`config.mk`:
```
export PLATFORM = asap7
export DESIGN_NAME = sqrt_iter_unit
export DESIGN_NICKNAME = d
export VERILOG_FILES = /design/src/rtl/sqrt_iter_unit.sv
export SDC_FILE = /design/constraint.sdc
export NUM_CORES = 1
export LEC_CHECK = 0
export ABC_CLOCK_PERIOD_IN_PS = 785
export BUFFER_PORTS_ARGS = -buffer_cell BUFx3_ASAP7_75t_R
export CAP_MARGIN = 20
export CORE_MARGIN = 2
export CORE_UTILIZATION = 33
export CORNER = BC
export DETAILED_ROUTE_END_ITERATION = 10
export GPL_TIMING_DRIVEN = 1
export PLACE_DENSITY = 0.6
export SYNTH_ARGS = -nofsm -noshare
export SYNTH_HDL_FRONTEND = slang
export SYNTH_SLANG_ARGS = --single-unit
export TNS_END_PERCENT = 1
```
`constraint.sdc`:
```
# times in ps, capacitances in fF
create_clock -name clk -period 785 [get_ports clk]
set_input_delay 117.75 -clock clk [delete_from_list [all_inputs] [get_ports clk]]
set_output_delay 117.75 -clock clk [all_outputs]
set_load 0.5 [all_outputs]
```
`src/rtl/sqrt_iter_unit.sv`:
```
// Iterative integer square root: restoring digit-by-digit method, one root bit
// per clock, producing floor root, truncated remainder and optional rounding.
module sqrt_iter_unit #(
  parameter int IN_W  = 32,
  parameter int ROUND = 0
) (
  input  logic                  clk,
  input  logic                  rst_n,
  input  logic                  in_valid,
  output logic                  in_ready,
  input  logic [IN_W-1:0]       in_data,
  output logic                  out_valid,
  input  logic                  out_ready,
  output logic [IN_W/2-1:0]     out_root,
  output logic [IN_W/2:0]       out_rem,
  output logic                  out_sat
);

  localparam int OUT_W = IN_W / 2;
  localparam int REM_W = OUT_W + 1;
  localparam int CAT_W = REM_W + 2;
  localparam int IT_W  = $clog2(OUT_W + 1);

  localparam logic [IT_W-1:0]  ITER_LAST = IT_W'(OUT_W);
  localparam logic [IT_W-1:0]  ITER_ONE  = IT_W'(1);
  localparam logic [OUT_W-1:0] ROOT_ONE  = OUT_W'(1);
  localparam logic [OUT_W-1:0] ROOT_ONES = {OUT_W{1'b1}};

  typedef enum logic [1:0] {
    S_IDLE = 2'd0,
    S_CALC = 2'd1,
    S_DONE = 2'd2
  } state_t;

  state_t             r_state;
  state_t             w_next_state;
  logic [IN_W-1:0]    r_rad;
  logic [REM_W-1:0]   r_rem;
  logic [OUT_W-1:0]   r_root;
  logic [IT_W-1:0]    r_iter;
  logic [OUT_W-1:0]   r_out_root;
  logic [REM_W-1:0]   r_out_rem;
  logic               r_out_sat;

  logic [CAT_W-1:0]   w_cat;
  logic [CAT_W-1:0]   w_sub;
  logic [CAT_W-1:0]   w_trial;
  logic               w_trial_neg;
  logic               w_round_up;
  logic [OUT_W-1:0]   w_final_root;
  logic               w_final_sat;

  assign in_ready  = (r_state == S_IDLE);
  assign out_valid = (r_state == S_DONE);
  assign out_root  = r_out_root;
  assign out_rem   = r_out_rem;
  assign out_sat   = r_out_sat;

  // State register
  always_ff @(posedge clk or negedge rst_n) begin
    if (!rst_n) begin
      r_state <= S_IDLE;
    end else begin
      r_state <= w_next_state;
    end
  end

  // Next-state logic
  always_comb begin
    w_next_state = r_state;
    case (r_state)
      S_IDLE: begin
        if (in_valid) begin
          w_next_state = S_CALC;
        end else begin
          w_next_state = S_IDLE;
        end
      end
      S_CALC: begin
        if (r_iter == ITER_LAST) begin
          w_next_state = S_DONE;
        end else begin
          w_next_state = S_CALC;
        end
      end
      S_DONE: begin
        if (out_ready) begin
          w_next_state = S_IDLE;
        end else begin
          w_next_state = S_DONE;
        end
      end
      default: w_next_state = S_IDLE;
    endcase
  end

  // Trial subtraction, one extra bit wide so its sign bit decides the digit
  always_comb begin
    w_cat       = {r_rem, r_rad[IN_W-1 -: 2]};
    w_sub       = {1'b0, r_root, 2'b01};
    w_trial     = w_cat - w_sub;
    w_trial_neg = w_trial[CAT_W-1];
  end

  // Rounding: floor+1 is nearer exactly when in - r^2 > r
  always_comb begin
    w_round_up   = 1'b0;
    w_final_root = r_root;
    w_final_sat  = 1'b0;
    if (ROUND != 0) begin
      w_round_up = (r_rem > {1'b0, r_root});
      if (w_round_up && (r_root == ROOT_ONES)) begin
        w_final_root = ROOT_ONES;
        w_final_sat  = 1'b1;
      end else if (w_round_up) begin
        w_final_root = r_root + ROOT_ONE;
        w_final_sat  = 1'b0;
      end else begin
        w_final_root = r_root;
        w_final_sat  = 1'b0;
      end
    end else begin
      w_round_up   = 1'b0;
      w_final_root = r_root;
      w_final_sat  = 1'b0;
    end
  end

  // Iteration datapath and registered result
  always_ff @(posedge clk or negedge rst_n) begin
    if (!rst_n) begin
      r_rad      <= '0;
      r_rem      <= '0;
      r_root     <= '0;
      r_iter     <= '0;
      r_out_root <= '0;
      r_out_rem  <= '0;
      r_out_sat  <= 1'b0;
    end else begin
      case (r_state)
        S_IDLE: begin
          if (in_valid) begin
            r_rad  <= in_data;
            r_rem  <= '0;
            r_root <= '0;
            r_iter <= '0;
          end
        end
        S_CALC: begin
          if (r_iter != ITER_LAST) begin
            if (w_trial_neg) begin
              r_rem  <= w_cat[REM_W-1:0];
              r_root <= {r_root[OUT_W-2:0], 1'b0};
            end else begin
              r_rem  <= w_trial[REM_W-1:0];
              r_root <= {r_root[OUT_W-2:0], 1'b1};
            end
            r_rad  <= {r_rad[IN_W-3:0], 2'b00};
            r_iter <= r_iter + ITER_ONE;
          end else begin
            r_out_root <= w_final_root;
            r_out_rem  <= r_rem;
            r_out_sat  <= w_final_sat;
          end
        end
        default: begin
          r_iter <= r_iter;
        end
      endcase
    end
  end

endmodule

```
==> results_dict.tcl, run 1 <==
set metrics [dict create \
    status "finished, final reports clean" \
    grt_pass1_vias 5879 \
    h-tree-depth 3 \
    tightest_slew_ps 205 \
    ioPinCount 72 \
    die-area_sq_um 429 \
    n_antenna_cell 0 \
    worstHoldPathType "reg -> reg" \
    arrival_ps 505 \
    initial_core_util_pct 33.7 \
    vias 6572 \
    min_period_over_period_pct 59.6 \
    vdd_drop_max_mv 5.29 \
    totalNegativeSetupSlack_ps 0 \
    finalInstanceArea_sq_um 105 \
    clock_sinks 105 \
    first_pass_iters 4 \
    synthFlopType "DFFASRHQNx1" \
    drive_gt1_share_pct 25.1 \
    cts.path.max_buffers 2 \
    core.rowCount 61 \
    overflow 0 \
    drt.antenna.violating_nets 0 \
    synthTopCellsByArea "DFFASRHQNx1 43%, AO21x1 5.2%, INVx1 5.0%" \
    netlist.area_leader.share_pct 43.2 \
    endpoint_kind "register" \
    yosys_warnings 1 \
    wl_per_cell_um 2.22 \
    gp_congestion 0.569 \
    grt_max_degree 55 \
    ys_ff_latch 105 \
    rsz0062_at_grt "false" \
    async_flop_share_pct 100 \
    num-nets-final 845 \
    hold_violations 0 \
    setup_viol 0 \
    syn_inst 666 \
    p_per_area_mw_per_mm2 15100 \
    grt_pass1_wl_mm 3.23 \
    avgViaCountPerCell 7.03 \
    post-cts-setup-buffer-count 0 \
    cts-root-buf "BUFx4" \
    dpl_cell_area_sq_um 103 \
    postCtsResizedCells 0 \
    path_clk_slew_ps 24 \
    fin_hold_ws_ps 39.8 \
    post-route-min-period_ps 468 \
    finalMaxSlewViolations 0 \
    die_w_um 20.7 \
    core_region_area_sq_um 274 \
    path_class "reg -> reg" \
    p_leak_nw 49.5 \
    crit_path_max_fanout 51 \
    port_buffers 70 \
    netlist_area_sq_um 92.2 \
    clock_latency_ps 53 \
    drc 0 \
    gr-usage-all-layers_pct 5.72 \
    slew_headroom_pct 36.0 \
    dp_hpwl_mm 1.45 \
    required_ps 822 \
    tritoncts "built" \
    drt-initial-drc-count 187 \
    fp.dieH_um 20.7 \
    finalClockSkew_ps 4.83 \
    yosysTopAreaCell "DFFASRHQNx1" \
    synth_cell_types 41 \
    syn2layout_area_growth_pct 14.1 \
    drt_wl_total_mm 2.07 \
    ctsHoldBuffers 0 \
    cts_buffers 9 \
    max_cap_viol_count 0 \
    fmax_ghz 2.14 \
    seq_area_frac_synth_pct 43.2 \
    synth_area_per_cell_sq_um 0.138 \
    start_kind "register" \
    p_total_w 0.00158 \
]
path summary, 6_finish.rpt:
path                        startpoint           to  slack (ps)  cells past startpoint
setup / recovery             r_iter[0]    r_rad[30]         317                      6
hold / removal             out_root[9]  out_root[9]          40                      1
setup reg to reg             r_iter[0]    r_rad[30]         317                      6
hold reg to reg            out_root[9]  out_root[9]          40                      1
max in group asynchronous        rst_n     r_rad[3]         585                      2
min in group asynchronous        rst_n   out_rem[3]          81                      1
cell families (layout without fill, tap and decap cells):
logic type	after synthesis	in the layout	share of synthesized area, %
other	2	106	0.0949
AO/OA/AOI/OAI	190	190	23.5
flip-flops	105	105	43.2
AND/OR/NAND/NOR	187	187	19.0
adder cells (fa/ha/maj)	5	5	0.791
XOR/XNOR	26	26	4.60
buffers and inverters	151	194	8.86
sequential cells by signal, indices dropped and copies added (netlist names):
register  count
out_rem      17
out_root     16
r_iter        5
r_rad        32
r_rem        17
r_root       16
r_state       2
synth_stat cells, types with 2 or more instances:
library cell	number
DFFASRHQNx1	105
INVx1	105
AO21x1	55
BUFx2	39
NOR2x1	38
OA21x2	37
AND3x1	32
AO221x1	30
AND2x2	28
OR3x1	22
AO32x1	21
AND4x1	20
NAND2x1	20
XNOR2x2	14
OR4x1	12
OA211x2	11
AOI21x1	9
OAI21x1	8
AO22x1	7
XOR2x2	7
BUFx3	5
OAI22x1	5
XNOR2x1	5
MAJx2	4
OR2x2	4
OR5x1	4
NAND3x1	3
AND2x4	2
BUFx6f	2
layout by cell type, fill, tap and decap left out, drive strengths merged:
cell       netlist  final
TIEHI            1    105
OAI22            5      5
XOR2             7      7
OR2              4      4
OR5              4      4
AND5             1      1
NOR2            38     38
MAJ              4      4
AO22             7      7
AO21            56     56
OA21            37     37
OR4             12     12
NAND2           21     21
XNOR2           19     19
OAI21            8      8
OR3             22     22
BUF             46     82
AOI21            9      9
TIELO            1      1
OA31             1      1
AND4            20     20
CKINVDC          0      2
OA222            1      1
AO32            21     21
AO211            1      1
OA211           11     11
INV            105    110
AO221           31     31
AND3            32     32
NAND3            3      3
AND2            30     30
DFFASRHQN      105    105
FA               1      1
AO31             1      1
AOI211           1      1
worst max-delay path: stages, from the launching register on:
cell and delay (ps):
DFFASRHQNx1 60, AND5x2 72, OR3x1 97, AND2x2 72, INVx1 66, OA211x2 51
AOI21x1 10
area by class of cell:
class / count / area (sq um)
tie cells: 106 / 4.64
clock buffers: 9 / 0.919
inverters: 105 / 4.59
fillers: 1372 / 169
clock inverters: 7 / 1.17
well taps: 122 / 3.56
repair buffers: 73 / 6.39
multi-input cells: 408 / 44.1
flip-flops and latches: 105 / 39.8
stage by stage:
step                      std cells  utilization [%]  setup WS (ps)
after floorplan                 770                -            519
after global placement          919             37.6            330
after detailed placement        919             37.6            329
after CTS                       935             38.4            327
after global routing            935             38.4            308
final                           935             38.4            317
where the power goes:
part	leakage [nW]	switching (W)	internal, W
Combinational	36.1	0.000499	0.000526
Sequential	12.2	0.0000924	0.000353
Clock	1.28	0.0000780	0.0000356
Total	49.5	0.000670	0.000914
per-layer routing:
| metal | GRT usage, % | part of all wire [%] | wire (um) |
|---|---|---|---|
| M7 | 0 | 0 | 0 |
| M2 | 14.1 | 43 | 886 |
| M3 | 10.8 | 47 | 967 |
| M4 | 2.11 | 9.3 | 192 |
| M6 | 0 | 0 | 0 |
| M5 | 0.981 | 1.3 | 26 |
No activity file was read; power rests on OpenSTA's default activity.
==> run 2: changes to the inputs <==
--- a/config.mk
+++ b/config.mk
@@ -5,7 +5,7 @@
 export SDC_FILE = /design/constraint.sdc
 export NUM_CORES = 1
 export LEC_CHECK = 0
-export ABC_CLOCK_PERIOD_IN_PS = 785
+export ABC_CLOCK_PERIOD_IN_PS = 380
 export BUFFER_PORTS_ARGS = -buffer_cell BUFx3_ASAP7_75t_R
 export CAP_MARGIN = 20
 export CORE_MARGIN = 2
@@ -13,7 +13,7 @@
 export CORNER = BC
 export DETAILED_ROUTE_END_ITERATION = 10
 export GPL_TIMING_DRIVEN = 1
-export PLACE_DENSITY = 0.6
+export PLACE_DENSITY = 0.61
 export SYNTH_ARGS = -nofsm -noshare
 export SYNTH_HDL_FRONTEND = slang
 export SYNTH_SLANG_ARGS = --single-unit
==> constraint.sdc (replaced) <==
# times in ps, capacitances in fF
create_clock -name clk -period 380 [get_ports clk]
set_input_delay 57 -clock clk [delete_from_list [all_inputs] [get_ports clk]]
set_output_delay 57 -clock clk [all_outputs]
set_load 0.5 [all_outputs]
==> run 2 against run 1 <==
  * Sequential share of layout area is 0.29 points lower
  * Hold slack worse by 27 ps
  * Total power is 110% higher
  * Highest routed layer unchanged
==> results_dict.tcl, run 2 (same netlist as run 1, synthesis figures left out) <==
set metrics [dict create \
    grt_pass1_wl_mm 3.25 \
    drt_wl_total_mm 2.11 \
    syn2layout_area_growth_pct 15.0 \
    drt-initial-drc-count 161 \
    final.fill_count 1366 \
    worstHoldPathType "in -> async" \
    dp_hpwl_mm 1.51 \
    n_antenna_cell 0 \
    cts-root-buf "BUFx4" \
    p_per_area_mw_per_mm2 30900 \
    path_clk_slew_ps 26 \
    first_pass_iters 4 \
    status "finished, final reports clean" \
    start_kind "register" \
    core.rowCount 61 \
    num-nets-final 852 \
    gp_congestion 0.568 \
    min_period_over_period_pct 85.3 \
    regMostFlops "r_rad" \
    tritoncts "built" \
    fp.dieH_um 20.7 \
    postCtsResizedCells 0 \
    path_class "reg -> reg" \
    vdd_drop_max_mv 10.7 \
    clock_sinks 105 \
    cts_buffers 9 \
    die-area_sq_um 429 \
    drt.antenna.violating_nets 0 \
    setup_slack_ps 55.8 \
    mostFrequentLayoutCells "105 x INVx1, 105 x DFFASRHQNx1, 105 x TIEHIx1" \
    grt_max_degree 67 \
    finalMaxSlewViolations 0 \
    h-tree-depth 3 \
    slew_headroom_pct 34.8 \
    crit_path_max_fanout 17 \
    clock_latency_ps 54 \
    layout.cells.non_filler 942 \
    drc 0 \
    fmax_ghz 3.08 \
    setup_viol 0 \
    initial_core_util_pct 33.7 \
    p_leak_nw 50.2 \
    avgViaCountPerCell 7.10 \
    cts.path.max_buffers 2 \
    required_ps 427 \
    ctsHoldBuffers 0 \
    overflow 0 \
    arrival_ps 371 \
    rsz0062_at_grt "false" \
    wl_per_cell_um 2.23 \
    ioPinCount 72 \
    gr-usage-all-layers_pct 5.84 \
    die_w_um 20.7 \
    totalNegativeSetupSlack_ps 0 \
    core_region_area_sq_um 274 \
    port_buffers 70 \
    post-route-min-period_ps 324 \
    post-cts-setup-buffer-count 0 \
    finalClockSkew_ps 5.87 \
    max_cap_viol_count 0 \
    dp_cells 926 \
    grt_pass1_vias 5927 \
    tightest_slew_ps 209 \
    endpoint_kind "register" \
    place_ws_ps 64.9 \
    vias 6692 \
    largest_reg_flops 32 \
    fin_hold_ws_ps 12.6 \
    hold_violations 0 \
    drive_gt1_share_pct 25.7 \
]
==> run 2: cell types whose count changed in the layout (fill, tap and decap cells not counted) <==
cell          previous run  this run
BUFx3                   73        80
CKINVDCx5p33             0         2
CKINVDCx6p67             2         1
INVx3                    0         1
INVx4                    3         1
==> run 2: layout make-up <==
type	instances	area, sq um	area share [%]
inverters	105	4.59	4.33
well taps	122	3.56	3.36
flip-flops and latches	105	39.8	37.6
multi-input cells	408	44.1	41.6
tie cells	106	4.64	4.37
repair buffers	80	7.00	6.60
clock buffers	9	0.919	0.867
clock inverters	7	1.36	1.28
==> run 2: path summary, 6_finish.rpt <==
kind,startpoint,end,slack [ps],cells after the start
worst max-delay path,r_root[11],r_rem[0],56,8
worst min-delay path,rst_n,out_root[5],13,1
worst max register to register,r_root[11],r_rem[0],56,8
max in group asynchronous,rst_n,out_rem[16],284,2
worst min register to register,out_root[9],out_root[9],40,1
min in group clk,in_data[0],r_rad[0],17,2
==> run 2: per-stage QoR <==
stage          utilization, %  instance area, sq um  power (W)
4_1_cts                  38.7                   106    0.00328
3_3_place_gp             37.9                   104    0.00304
5_1_grt                  38.7                   106    0.00340
2_1_floorplan               -                  96.7    0.00278
3_5_place_dp             37.9                   104    0.00305
6_report                 38.7                   106    0.00328
==> run 2: layer usage <==
layer | share of wire, % | wire length [um] | GRT usage, %
M5 | 1.4 | 29 | 1.07
M2 | 40 | 836 | 13.7
M7 | 0 | 0 | 0
M4 | 11 | 222 | 2.24
M3 | 48 | 1020 | 11.5
M6 | 0 | 0 | 0
==> run 2: power breakdown <==
part	total [W]	internal, W	switching, W
Combinational	0.00214	0.00109	0.00105
Clock	0.000238	0.0000737	0.000165
Sequential	0.000901	0.000728	0.000172
Total	0.00328	0.00189	0.00139
==> run 2: worst max-delay path, stage by stage (launching register included) <==
cell and delay [ps]:
DFFASRHQNx1 64, XNOR2x1 31, AND2x2 24, AND2x2 17, OA211x2 29, OAI21x1 42, NAND2x2 38, OA211x2 43
OR4x1 25
